### src/rtl/cu_pkg.sv
// Shared definitions for the pipelined control unit: opcodes, ALU and
// operand-B select codes, the registered control word and the FSM state.
package cu_pkg;

    localparam int unsigned ALU_W = 4;
    localparam int unsigned SRC_W = 2;
    localparam int unsigned CTR_W = 4;

    // Opcodes (compared against the zero-extended opcode field)
    localparam int unsigned OP_ADD  = 'h00;
    localparam int unsigned OP_ADDI = 'h01;
    localparam int unsigned OP_SUB  = 'h02;
    localparam int unsigned OP_SUBI = 'h03;
    localparam int unsigned OP_XOR  = 'h04;
    localparam int unsigned OP_XORI = 'h05;
    localparam int unsigned OP_MULT = 'h06;
    localparam int unsigned OP_SLV  = 'h07;
    localparam int unsigned OP_SRV  = 'h08;
    localparam int unsigned OP_SCLV = 'h09;
    localparam int unsigned OP_SCRV = 'h0A;
    localparam int unsigned OP_LW   = 'h0B;
    localparam int unsigned OP_LWV  = 'h0C;
    localparam int unsigned OP_SW   = 'h0D;
    localparam int unsigned OP_SWV  = 'h0E;
    localparam int unsigned OP_JUMP = 'h0F;
    localparam int unsigned OP_BEQ  = 'h10;
    localparam int unsigned OP_NOP  = 'h3F;

    // ALU operation codes
    localparam logic [ALU_W-1:0] ALU_ADD  = 4'b0000;
    localparam logic [ALU_W-1:0] ALU_SUB  = 4'b0001;
    localparam logic [ALU_W-1:0] ALU_MULT = 4'b0010;
    localparam logic [ALU_W-1:0] ALU_XOR  = 4'b0011;
    localparam logic [ALU_W-1:0] ALU_VADD = 4'b0100;
    localparam logic [ALU_W-1:0] ALU_VSUB = 4'b0101;
    localparam logic [ALU_W-1:0] ALU_VXOR = 4'b0110;
    localparam logic [ALU_W-1:0] ALU_SLV  = 4'b0111;
    localparam logic [ALU_W-1:0] ALU_SRV  = 4'b1000;
    localparam logic [ALU_W-1:0] ALU_SCLV = 4'b1001;
    localparam logic [ALU_W-1:0] ALU_SCRV = 4'b1010;
    localparam logic [ALU_W-1:0] ALU_NONE = 4'b1111;

    // Operand-B select: register, bubble filler, sign-extended immediate, shift amount
    localparam logic [SRC_W-1:0] SRC_RD    = 2'b00;
    localparam logic [SRC_W-1:0] SRC_BUB   = 2'b01;
    localparam logic [SRC_W-1:0] SRC_SE    = 2'b10;
    localparam logic [SRC_W-1:0] SRC_SHIFT = 2'b11;

    typedef struct packed {
        logic             reg_write;
        logic             mem_to_reg;
        logic             mem_write;
        logic [ALU_W-1:0] alu_control;
        logic [SRC_W-1:0] alu_src;
        logic             branch;
        logic             jump;
    } ctrl_word_t;

    localparam ctrl_word_t BUBBLE = '{
        reg_write:   1'b0,
        mem_to_reg:  1'b0,
        mem_write:   1'b0,
        alu_control: ALU_NONE,
        alu_src:     SRC_BUB,
        branch:      1'b0,
        jump:        1'b0
    };

    typedef enum logic [1:0] {
        ST_RUN   = 2'b00,
        ST_BUSY  = 2'b01,
        ST_FLUSH = 2'b10
    } cu_state_t;

    // Control word for a register-writing ALU instruction
    function automatic ctrl_word_t alu_word(input logic [ALU_W-1:0] alu,
                                            input logic [SRC_W-1:0] src);
        ctrl_word_t w;
        w             = '0;
        w.reg_write   = 1'b1;
        w.alu_control = alu;
        w.alu_src     = src;
        return w;
    endfunction

endpackage

### src/rtl/cu_decode.sv
// Combinational opcode decoder.
// Ports: op_i (opcode), vec_i (vector variant select) -> word_o (control word),
//        illegal_o (opcode undefined in this build).
// Vector support is compiled in only when CU_VECTOR_EN is defined.
module cu_decode
    import cu_pkg::*;
#(
    parameter int unsigned OP_W = 6
) (
    input  logic [OP_W-1:0] op_i,
    input  logic            vec_i,
    output ctrl_word_t      word_o,
    output logic            illegal_o
);

    logic vec_sel;

`ifdef CU_VECTOR_EN
    assign vec_sel = vec_i;
`else
    logic unused_vec;
    assign unused_vec = vec_i;
    assign vec_sel    = 1'b0;
`endif

    // Opcode table; unknown opcodes decode to a bubble and flag illegal
    always_comb begin
        word_o    = BUBBLE;
        illegal_o = 1'b0;
        case (32'(op_i))
            OP_ADD:  word_o = alu_word(vec_sel ? ALU_VADD : ALU_ADD, SRC_RD);
            OP_ADDI: word_o = alu_word(ALU_ADD, SRC_SE);
            OP_SUB:  word_o = alu_word(vec_sel ? ALU_VSUB : ALU_SUB, SRC_RD);
            OP_SUBI: word_o = alu_word(ALU_SUB, SRC_SE);
            OP_XOR:  word_o = alu_word(vec_sel ? ALU_VXOR : ALU_XOR, SRC_RD);
            OP_XORI: word_o = alu_word(ALU_XOR, SRC_SE);
            OP_MULT: word_o = alu_word(ALU_MULT, SRC_RD);
`ifdef CU_VECTOR_EN
            OP_SLV:  word_o = alu_word(ALU_SLV, SRC_SHIFT);
            OP_SRV:  word_o = alu_word(ALU_SRV, SRC_SHIFT);
            OP_SCLV: word_o = alu_word(ALU_SCLV, SRC_SHIFT);
            OP_SCRV: word_o = alu_word(ALU_SCRV, SRC_SHIFT);
            OP_LWV: begin
                word_o            = alu_word(ALU_ADD, SRC_RD);
                word_o.mem_to_reg = 1'b1;
            end
            OP_SWV: begin
                word_o           = alu_word(ALU_ADD, SRC_RD);
                word_o.reg_write = 1'b0;
                word_o.mem_write = 1'b1;
            end
`endif
            OP_LW: begin
                word_o            = alu_word(ALU_ADD, SRC_RD);
                word_o.mem_to_reg = 1'b1;
            end
            OP_SW: begin
                word_o           = alu_word(ALU_ADD, SRC_RD);
                word_o.reg_write = 1'b0;
                word_o.mem_write = 1'b1;
            end
            OP_JUMP: begin
                word_o           = alu_word(ALU_ADD, SRC_RD);
                word_o.reg_write = 1'b0;
                word_o.jump      = 1'b1;
            end
            // Branch compare is a subtract of the two register operands
            OP_BEQ: begin
                word_o           = alu_word(ALU_SUB, SRC_RD);
                word_o.reg_write = 1'b0;
                word_o.branch    = 1'b1;
            end
            OP_NOP:  word_o = BUBBLE;
            default: illegal_o = 1'b1;
        endcase
    end

endmodule

### src/rtl/control_unit_pipe.sv
// Pipelined control unit: decodes the instruction in the decode slot into a
// registered control word and sequences multi-cycle MULT stalls and
// jump/taken-branch flush windows.
// Ports: clk, rst (sync, active-high); OP, VEC, VALID_IN, STALL_EXT,
//        BRANCH_TAKEN in; registered control word bits, VALID_OUT, ILLEGAL out;
//        STALL/FLUSH out, decoded directly from the state.
// Build option: CU_VECTOR_EN enables the vector instructions (see cu_decode).
module control_unit_pipe
    import cu_pkg::*;
#(
    parameter int unsigned MULT_LAT  = 3,
    parameter int unsigned FLUSH_CYC = 2,
    parameter int unsigned OP_W      = 6
) (
    input  logic            clk,
    input  logic            rst,
    input  logic [OP_W-1:0] OP,
    input  logic            VEC,
    input  logic            VALID_IN,
    input  logic            STALL_EXT,
    input  logic            BRANCH_TAKEN,
    output logic            REG_WRITE,
    output logic            MEM_TO_REG,
    output logic            MEM_WRITE,
    output logic            BRANCH,
    output logic            JUMP,
    output logic [3:0]      ALU_CONTROL,
    output logic [1:0]      ALU_SRC,
    output logic            VALID_OUT,
    output logic            STALL,
    output logic            FLUSH,
    output logic            ILLEGAL
);

    cu_state_t        state_q;
    logic [CTR_W-1:0] cnt_q;
    ctrl_word_t       word_q;
    logic             valid_q;
    logic             illegal_q;

    ctrl_word_t       word_d;
    logic             illegal_d;
    logic             accept;
    logic             is_mult;
    logic             is_nop;

    cu_decode #(.OP_W(OP_W)) u_decode (
        .op_i      (OP),
        .vec_i     (VEC),
        .word_o    (word_d),
        .illegal_o (illegal_d)
    );

    assign STALL   = (state_q == ST_BUSY);
    assign FLUSH   = (state_q == ST_FLUSH);
    assign accept  = VALID_IN && !STALL && !STALL_EXT && (state_q == ST_RUN);
    assign is_mult = (32'(OP) == OP_MULT);
    assign is_nop  = (32'(OP) == OP_NOP);

    // FSM, stall/flush counter and output register; default is a bubble
    always_ff @(posedge clk) begin
        if (rst) begin
            state_q   <= ST_RUN;
            cnt_q     <= '0;
            word_q    <= BUBBLE;
            valid_q   <= 1'b0;
            illegal_q <= 1'b0;
        end else begin
            word_q    <= BUBBLE;
            valid_q   <= 1'b0;
            illegal_q <= 1'b0;
            if (BRANCH_TAKEN) begin
                // Taken branch overrides everything, including a same-cycle accept
                state_q <= ST_FLUSH;
                cnt_q   <= CTR_W'(FLUSH_CYC);
            end else begin
                case (state_q)
                    ST_RUN: begin
                        if (accept) begin
                            if (illegal_d) begin
                                illegal_q <= 1'b1;
                            end else begin
                                word_q  <= word_d;
                                valid_q <= !is_nop;
                                if (is_mult && (MULT_LAT > 1)) begin
                                    state_q <= ST_BUSY;
                                    cnt_q   <= CTR_W'(MULT_LAT - 1);
                                end else if (word_d.jump) begin
                                    state_q <= ST_FLUSH;
                                    cnt_q   <= CTR_W'(FLUSH_CYC);
                                end
                            end
                        end
                    end
                    ST_BUSY, ST_FLUSH: begin
                        // Downstream stall freezes the count
                        if (!STALL_EXT) begin
                            if (cnt_q <= CTR_W'(1)) begin
                                state_q <= ST_RUN;
                                cnt_q   <= '0;
                            end else begin
                                cnt_q <= cnt_q - CTR_W'(1);
                            end
                        end
                    end
                    default: begin
                        state_q <= ST_RUN;
                        cnt_q   <= '0;
                    end
                endcase
            end
        end
    end

    assign REG_WRITE   = word_q.reg_write;
    assign MEM_TO_REG  = word_q.mem_to_reg;
    assign MEM_WRITE   = word_q.mem_write;
    assign ALU_CONTROL = word_q.alu_control;
    assign ALU_SRC     = word_q.alu_src;
    assign BRANCH      = word_q.branch;
    assign JUMP        = word_q.jump;
    assign VALID_OUT   = valid_q;
    assign ILLEGAL     = illegal_q;

endmodule

### config.mk
export PLATFORM = asap7
export DESIGN_NAME = control_unit_pipe
export DESIGN_NICKNAME = d
export VERILOG_FILES = /design/src/rtl/cu_pkg.sv /design/src/rtl/cu_decode.sv /design/src/rtl/control_unit_pipe.sv
export SDC_FILE = /design/constraint.sdc
export NUM_CORES = 1
export LEC_CHECK = 0
export BUFFER_PORTS_ARGS = -buffer_cell BUFx2_ASAP7_75t_R
export CAP_MARGIN = 10
export CORE_ASPECT_RATIO = 1.1
export CORE_MARGIN = 1.2
export CORE_UTILIZATION = 40
export CORNER = TC
export CTS_CLUSTER_SIZE = 20
export DETAILED_ROUTE_END_ITERATION = 12
export GPL_TIMING_DRIVEN = 1
export SLEW_MARGIN = 40
export SYNTH_ARGS = -nofsm -noshare
export SYNTH_HDL_FRONTEND = slang
export SYNTH_SLANG_ARGS = --single-unit
### constraint.sdc
# times in ps, capacitances in fF
create_clock -name clk -period 278 [get_ports clk]
set_input_delay 41.7 -clock clk [delete_from_list [all_inputs] [get_ports clk]]
set_output_delay 41.7 -clock clk [all_outputs]
set_load 5 [all_outputs]
==> results of run 1 <==
power breakdown:
group	internal, mW	switching, mW
registers	0.0732	0.00200
clock network	0.0262	0.0235
logic	0.0137	0.0173
total	0.113	0.0429
cell usage after synthesis:
master / count
AND2x2: 6
AND3x1: 3
AND4x1: 3
AND4x2: 1
AND5x1: 2
AO211x2: 1
AO21x1: 6
AO221x1: 3
AO31x2: 2
AOI211x1: 2
AOI21x1: 2
AOI221x1: 1
BUFx2: 4
BUFx3: 1
BUFx4f: 1
BUFx6f: 3
DFFHQNx1: 17
INVx1: 23
NAND2x1: 4
NAND2x2: 1
NAND3x1: 1
NOR2x1: 7
OA211x2: 5
OA21x2: 6
OA31x2: 1
OAI21x1: 2
OR2x2: 3
OR3x1: 4
OR3x2: 1
OR4x1: 4
OR5x1: 2
XNOR2x2: 2
XOR2x2: 2
routing by layer:
metal	share of wire	wire [µm]
M7	0	0
M6	0	0
M5	0.056	16
M4	0.070	20
M3	0.49	140
M2	0.38	109
cell type report:
class | count | area (µm²)
multi-input cells | 77 | 8.81
well taps | 46 | 1.34
clock buffers | 4 | 0.423
fillers | 215 | 18.2
inverters | 23 | 1.01
flip-flops and latches | 17 | 4.96
repair buffers | 25 | 1.82
cells by family (layout without fill, tap and decap cells):
logic type	after synthesis	in the layout	share of synthesized area
and+or+nand+nor	42	42	0.259
xor gates and xnor gates	4	4	0.0409
DFF	17	17	0.316
AOI/OAI and AO/OA	31	31	0.261
buffers and inverters	32	52	0.123
layout by cell type, fill, tap and decap left out:
master    Yosys  final
AND2x2        6      6
AND3x1        3      3
AND4x1        3      3
AND4x2        1      1
AND5x1        2      2
AO211x2       1      1
AO21x1        6      6
AO221x1       3      3
AO31x2        2      2
AOI211x1      2      2
AOI21x1       2      2
AOI221x1      1      1
BUFx10        0      1
BUFx2         4     28
DFFHQNx1     17     17
INVx1        23     23
NAND2x1       4      4
NAND2x2       1      1
NAND3x1       1      1
NOR2x1        7      7
OA211x2       5      5
OA21x2        6      6
OA31x2        1      1
OAI21x1       2      2
OR2x2         3      3
OR3x1         4      4
OR3x2         1      1
OR4x1         4      4
OR5x1         2      2
XNOR2x2       2      2
XOR2x2        2      2
worst max-delay path: stages (launching register included):
cell,delay [ps]
DFFHQNx1,85
INVx1,27
AND2x2,27
BUFx2,27
flip-flops by register name, summed over array words and instances, names as in the netlist:
signal and flops:
cnt_q 4, state_q 2, ALU_SRC 1, VALID_OUT 1, ALU_CONTROL 3, BRANCH 1
REG_WRITE 1, JUMP 1, MEM_TO_REG 1, MEM_WRITE 1, ILLEGAL 1
final timing paths:
kind / startpoint / end
setup / recovery: state_q[1] / FLUSH
hold / removal: OP[3] / MEM_TO_REG
setup reg to reg: state_q[0] / state_q[0]
hold reg to reg: cnt_q[0] / cnt_q[0]
stage by stage:
| stage | cell area [µm²] | worst slack, ps | hold WS, ps | total power, mW |
|---|---|---|---|---|
| detailed placement | 17.9 | 28.0 | 74.0 | 0.109 |
| floorplan | 15.7 | 55.3 | 50.1 | 0.104 |
| global route | 18.4 | 13.6 | 18.4 | 0.161 |
| global placement | 17.9 | 29.4 | 74.1 | 0.109 |
| finish | 18.4 | 23.4 | 20.2 | 0.156 |
| CTS | 18.4 | 21.2 | 18.5 | 0.157 |
==> results.yml, run 1 <==
drt:
  wl_um: 286
  viasPerCell: 6.02
  drt_iter0_markers: 21
  drc: 0
  via_count: 1155
  dr.pass1.iters: 3
  wl_per_cell_um: 1.49
  postRouteAntennaNets: 0
finish:
  syn2layout_area_growth_pct: 16.9
  drive_gt1_frac: 0.411
  antenna_cells: 0
  nets: 159
  final_util: 0.502
  final_cells: 192
die:
  start_util: 0.430
  io_pins: 27
  coreArea_um2: 36.6
  die_x_um: 8.37
  row_count: 23
  die_h_um: 8.97
  die_area_um2: 75.1
grt:
  top_usage_layer: "M2"
  grt_max_degree: 11
  track_usage: 0.0483
  use_m2: 0.105
  m3_usage: 0.0955
  grtUsagem4: 0.0101
  grt_pass1_vias: 1068
  grt_overflow: 0
  grt_pass1_wl_um: 460
critical_path:
  worstRegToRegCells: 4
  endpoint_kind: "output port"
  critPathKind: "flop to output port"
  startpoint_type: "flop"
  required_ps: 236
  cp_max_fo: 7
  reg2reg_slack_ps: 29
  crit_arrival_ps: 213
flow_run:
  maxCapViolCount: 0
synthesis:
  synth_top_area_frac: 0.316
  syn_area_per_cell_um2: 0.125
  synthDistinctLibCells: 33
  synthesis.nets: 138
  ys_ff_latch: 17
  synth_cells: 126
  synth_top_area_cell: "DFFHQNx1"
  yosys-top-cells-area: "DFFHQNx1, INVx1, NOR2x1"
  seq_area_frac_synth: 0.316
  netlist_area_um2: 15.7
  ys_warn_count: 1
clock_tree:
  cts_buffer_depth: 2
  hold_buffers: 0
  clkTransAtPathRegs_ps: 31
  post-cts-setup-buffers: 0
  cts_num_sinks: 17
  cts_buffers: 3
  htreeDepth: 1
  clk_latency_ps: 45
  cts_resized: 0
  root_buffer: "BUFx2"
  cts_tree: "built"
timing:
  final-setup-viol-count: 0
  timing.final.crit_period_ps: 255
  max_freq_mhz: 3930
  finalHoldViolations: 0
  rsz0062_at_grt: "no"
  drv_slew: 0
  tightest_slew_ps: 87.0
  relSlewSlack: 0.728
  finalCritPeriodShare: 0.916
  clock_skew_ps: 3.46
  finalSetupTns_ps: 0
power:
  pwr_density_cell_nw_per_um2: 8500
  max-vdd-ir-drop_uv: 4800
  p_leak_nw: 14.7
min_path:
  hold_path_depth: 2
  hold_class: "input port to flop"
placement:
  placed_cells: 188
  dp_hpwl_um: 229
  portBuffers: 25
  place.gp.congestion: 0.451
run_status:
  status: "finished clean"
Power figures use the tool's default switching activity.
==> run 2, diff against run 1 <==
- ABC_AREA: not set -> 1
- PLACE_DENSITY: not set -> 0.65
- RECOVER_POWER: not set -> 25
==> results.yml, run 2 <==
drt:
  wl_um: 227
  wl_per_cell_um: 1.15
  viasPerCell: 4.89
  wl_m2_um: 94
  drc: 0
  m4_length_um: 15
  drt_iter0_markers: 13
  dr.pass1.iters: 2
  postRouteAntennaNets: 0
  via_count: 964
  dr_wl_m3_um: 104
placement:
  dp_hpwl_um: 202
  portBuffers: 25
  place.gp.congestion: 0.452
  placed_cells: 193
synthesis:
  yosys-top-cells-area: "DFFHQNx1, INVx1, NAND2x1"
  synthDistinctLibCells: 21
  ys_ff_latch: 17
  ys_top_cells_by_count: "INVx1, DFFHQNx1, NAND2x1"
  seq_area_frac_synth: 0.362
  ys.flop_type: "DFFHQNx1"
  netlist_area_um2: 13.7
  synth_cells: 123
  synth_async_sr_flop_share: 0
  syn_area_per_cell_um2: 0.111
  ys_warn_count: 1
  synthesis.nets: 135
  synth_top_area_frac: 0.362
  yosysMostFrequentCell: "INVx1"
  synth_top_area_cell: "DFFHQNx1"
clock_tree:
  cts_buffers: 3
  cts_tree: "built"
  htreeDepth: 1
  clkTransAtPathRegs_ps: 29
  cts_num_sinks: 17
  hold_buffers: 0
  cts_buffer_depth: 2
  cts_resized: 0
  clk_latency_ps: 44
  root_buffer: "BUFx2"
  post-cts-setup-buffers: 0
timing:
  relSlewSlack: 0.772
  clock_skew_ps: 2.65
  rsz0062_at_grt: "no"
  drv_slew: 0
  tightest_slew_ps: 72.8
  finalHoldViolations: 0
  holdWs_ps: 8.99
  finalSetupTns_ps: 0
  timing.final.crit_period_ps: 246
  finalCritPeriodShare: 0.884
  max_freq_mhz: 4070
  final-setup-viol-count: 0
critical_path:
  slowest_stage: "DFFHQNx1"
  path_common_cell: "AND2x2"
  required_ps: 312
  cp_max_fo: 7
  cpLargestDelayFamily: "simple AND/OR/NAND/NOR gates"
  worstPathCellList: "AND2x2, AND4x1, INVx1, AOI21x1, AND2x2"
  path_buf_inv: 1
  critPathKind: "flop to flop"
  reg2reg_from: "state_q[0]"
  reg2reg_to: "ALU_SRC[1]"
  reg2reg_slack_ps: 32
  endpoint_kind: "flop"
  startpoint_type: "flop"
  crit_arrival_ps: 280
  max_stage_delay_ps: 70
  worstRegToRegCells: 5
grt:
  grt_overflow: 0
  track_usage: 0.0466
  grt_max_degree: 11
  grt_pass1_vias: 1012
  grt_pass1_wl_um: 413
die:
  io_pins: 27
  die_area_um2: 68.1
  die_x_um: 7.98
  row_count: 22
  coreArea_um2: 32.7
  die_h_um: 8.54
  start_util: 0.419
power:
  p_leak_nw: 15.0
  power_frac_seq: 0.492
  pwr_density_cell_nw_per_um2: 8710
  max-vdd-ir-drop_uv: 5550
  power.share.clock: 0.324
  p_comb_frac: 0.185
  power.internal_mw: 0.110
  power.total_mw: 0.151
  switchingPower_mw: 0.0409
  p_sw_frac: 0.271
finish:
  antenna_cells: 0
  drive_gt1_frac: 0.346
  final_cells: 197
  final_util: 0.530
  layout_common_cells: "BUFx2, INVx1, DFFHQNx1"
  top_register: "cnt_q"
  largest_register_ffs: 4
  nets: 166
  syn2layout_area_growth_pct: 26.6
  layout_commonest_cell: "BUFx2"
min_path:
  hold_path_depth: 2
  hold_class: "input port to flop"
  hold_path_end: "state_q[1]"
  min_from: "rst"
run_status:
  status: "finished clean"
flow_run:
  maxCapViolCount: 0
run 2: power by group through the flow:
stage	sequential, mW	clock (mW)	combinational [mW]
after floorplan	0.0773	0	0.0204
after global placement	0.0774	0	0.0275
after detailed placement	0.0775	0	0.0280
after CTS	0.0743	0.0496	0.0281
after global routing	0.0743	0.0519	0.0298
final	0.0743	0.0489	0.0279
run 2: metal layers:
layer | GRT usage | up-vias | part of all wire
M6 | 0 | 0 | 0
M1 | - | 435 | -
M5 | 0.0225 | 0 | 0.057
M2 | 0.0973 | 472 | 0.41
M7 | 0 | - | 0
M4 | 0.0186 | 15 | 0.066
M3 | 0.0889 | 42 | 0.46
run 2: worst reg2reg max path, stage by stage, from the launching register on:
cell and delay (ps):
DFFHQNx1 70, AND2x2 35, AND4x1 38, INVx1 18
AOI21x1 42, AND2x2 33
run 2: how the worst max path moves through the flow:
stage | start | end | slack [ps] | depth (start not counted)
2_1_floorplan | state_q[0] | cnt_q[1] | 24 | 7
3_3_place_gp | OP[4] | ALU_SRC[1] | 26 | 8
3_5_place_dp | OP[4] | ALU_SRC[1] | 23 | 8
4_1_cts | state_q[0] | ALU_SRC[1] | 30 | 5
5_1_grt | state_q[0] | MEM_TO_REG | 19 | 5
6_report | state_q[0] | ALU_SRC[1] | 32 | 5
run 2: cell type report:
cell class	instances	area (µm²)
Timing Repair Buffer	28	2.08
Tap cell	44	1.28
Sequential cell	17	4.96
Inverter	31	1.44
Multi-Input combinational cell	73	7.16
Clock buffer	4	0.423
Fill cell	175	15.4
run 2: logic make-up (layout without fill, tap and decap cells):
family	count (synthesis)	after routing	synth area share
AO/OA/AOI/OAI	21	21	0.168
XOR/XNOR	1	1	0.0117
AND/OR/NAND/NOR	50	50	0.333
flip-flops	17	17	0.362
adder cells (fa/ha/maj)	1	1	0.00957
buffers and inverters	33	63	0.116
run 2: per-stage QoR:
step / instance area [µm²] / setup slack, ps
2_1_floorplan: 13.7 / 23.9
3_3_place_gp: 16.9 / 26.2
3_5_place_dp: 16.9 / 23.3
4_1_cts: 17.4 / 29.9
5_1_grt: 17.4 / 19.0
6_report: 17.4 / 32.2
==> run 3, diff against run 2 <==
- CTS_CLUSTER_DIAMETER: not set -> 5
- PLACE_DENSITY: 0.65 -> 0.63
- SYNTH_HIERARCHICAL: not set -> 1
- SYNTH_MINIMUM_KEEP_SIZE: not set -> 0
==> results.yml, run 3 <==
placement:
  dpl-instance-area_um2: 23.4
  portBuffers: 25
  post-place-ws_ps: -4.23
  dp_hpwl_um: 267
  placed_cells: 256
  place.gp.congestion: 0.475
synthesis:
  synth_top_area_frac: 0.295
  ys_warn_count: 33
  yosys-top-cells-area: "DFFHQNx1, NOR2x1, INVx1"
  synthAdderAreaFrac: 0
  synth_top_area_cell: "DFFHQNx1"
  synthDistinctLibCells: 25
  synth-xor-area-share: 0.0264
  ys_top_cells_by_count: "INVx1, NOR2x1, DFFHQNx1"
  synth_cells: 166
  synthSimpleGateAreaFrac: 0.410
  synthesis.nets: 178
  syn_area_per_cell_um2: 0.113
  yosysMostFrequentCell: "INVx1"
  netlist_area_um2: 18.8
  synth-compound-area-share: 0.153
  synth_comb_area_leader: "simple AND/OR/NAND/NOR gates"
  synth_async_sr_flop_share: 0
  ys_ff_latch: 19
  ys.flop_type: "DFFHQNx1"
  seq_area_frac_synth: 0.295
min_path:
  hold_path_depth: 2
  hold_class: "input port to flop"
timing:
  worst_slack_ps: 42.0
  final-setup-viol-count: 0
  max_freq_mhz: 4240
  rsz0062_at_grt: "no"
  clock_skew_ps: 3.15
  finalCritPeriodShare: 0.849
  relSlewSlack: 0.818
  drv_slew: 0
  tightest_slew_ps: 58.3
  timing.final.crit_period_ps: 236
  finalHoldViolations: 0
  holdWs_ps: 5.78
drt:
  wl_um: 293
  drc: 0
  via_count: 1273
  postRouteAntennaNets: 0
  dr_wl_m3_um: 144
  dr.pass1.iters: 3
  m4_length_um: 15
  viasPerCell: 4.90
  drt_iter0_markers: 5
  wl_per_cell_um: 1.13
  wl_m2_um: 123
die:
  die_area_um2: 85.7
  row_count: 26
  start_util: 0.413
  io_pins: 27
  coreArea_um2: 45.5
  die_x_um: 8.94
  die_h_um: 9.59
grt:
  grt_max_degree: 12
  grt_pass1_vias: 1306
  grt_overflow: 0
  track_usage: 0.0459
  grt_pass1_wl_um: 511
critical_path:
  cp_num_cells: 11
  critPathKind: "input port to flop"
  required_ps: 320
  cp_max_fo: 4
  worstPathCellList: "BUFx2, NOR2x1, BUFx3, NAND3x1, NAND3x1, NOR3x1, OAI21x1, BUFx3, INVx1, OAI21x1, AOI21x1"
  cpLargestDelayFamily: "buffers and inverters"
  worstRegToRegCells: 7
  crit_arrival_ps: 278
  slowest_stage: "BUFx3"
  path_buf_inv: 4
  startpoint_type: "input port"
  max_stage_delay_ps: 31
  endpoint_kind: "flop"
clock_tree:
  cts_buffer_depth: 2
  clk_latency_ps: 45
  htreeDepth: 1
  cts_resized: 0
  cts_buffers: 3
  hold_buffers: 0
  cts_num_sinks: 19
  root_buffer: "BUFx2"
  cts_tree: "built"
  clkTransAtPathRegs_ps: 32
  post-cts-setup-buffers: 0
finish:
  final_cells: 260
  layout_commonest_cell: "INVx1"
  nets: 221
  syn2layout_area_growth_pct: 26.2
  layout_common_cells: "INVx1, BUFx2, NOR2x1"
  drive_gt1_frac: 0.361
  antenna_cells: 0
  fin_area_um2: 23.7
flow_run:
  maxCapViolCount: 0
power:
  pwr_density_cell_nw_per_um2: 7940
  max-vdd-ir-drop_uv: 1540
  p_leak_nw: 20.9
run_status:
  status: "finished clean"
## run 3: cell types whose count changed in the layout (fill, tap and decap cells not counted), moves of 3 or more
| cell | previous run | this run |
|---|---|---|
| AO21x1 | 4 | 0 |
| BUFx3 | 3 | 15 |
| INVx1 | 27 | 37 |
| NAND2x2 | 0 | 4 |
| NAND3x1 | 0 | 9 |
| NOR2x1 | 11 | 23 |
| OAI21x1 | 8 | 13 |
| OR2x2 | 2 | 5 |
| OR3x1 | 5 | 1 |
## run 3: stage by stage
stage	util	setup TNS [ps]	total power, mW
6_report	0.522	0	0.189
5_1_grt	0.522	0	0.196
4_1_cts	0.523	0	0.190
3_5_place_dp	0.514	-15.0	0.142
3_3_place_gp	0.514	-5.44	0.141
2_1_floorplan	-	-0.686	0.128
## run 3: cell families after synthesis
kind of cell / count (synthesis)
simple gates: 74
flops: 19
xor+xnor: 3
buf+inv: 45
compound gates: 25
## run 3: layout make-up
type                    count  area (µm²)
well taps                  52        1.52
flip-flops and latches     19        5.54
repair buffers             41        3.28
clock buffers               4       0.423
fillers                   260        21.8
inverters                  42        1.94
multi-input cells         102        11.0
## run 3: worst paths after layout
| check | to | slack [ps] | startpoint |
|---|---|---|---|
| max | cnt_q[2] | 42 | OP[4] |
| min | cnt_q[1] | 6 | rst |
| max reg2reg | state_q[1] | 49 | state_q[1] |
| min reg2reg | cnt_q[3] | 74 | cnt_q[3] |
## run 3: power by group
part	switching (mW)	total, mW	internal [mW]
clock	0.0247	0.0509	0.0262
combinational	0.0335	0.0536	0.0201
sequential	0.00192	0.0840	0.0821
## run 3: routing by layer
| layer | vias to the layer above | global-route usage | share of wire |
|---|---|---|---|
| M5 | 0 | 0.0198 | 0.031 |
| M2 | 636 | 0.100 | 0.42 |
| M3 | 39 | 0.0918 | 0.49 |
| M1 | 584 | - | - |
| M7 | - | 0 | 0 |
| M6 | 0 | 0 | 0 |
| M4 | 14 | 0.0117 | 0.051 |
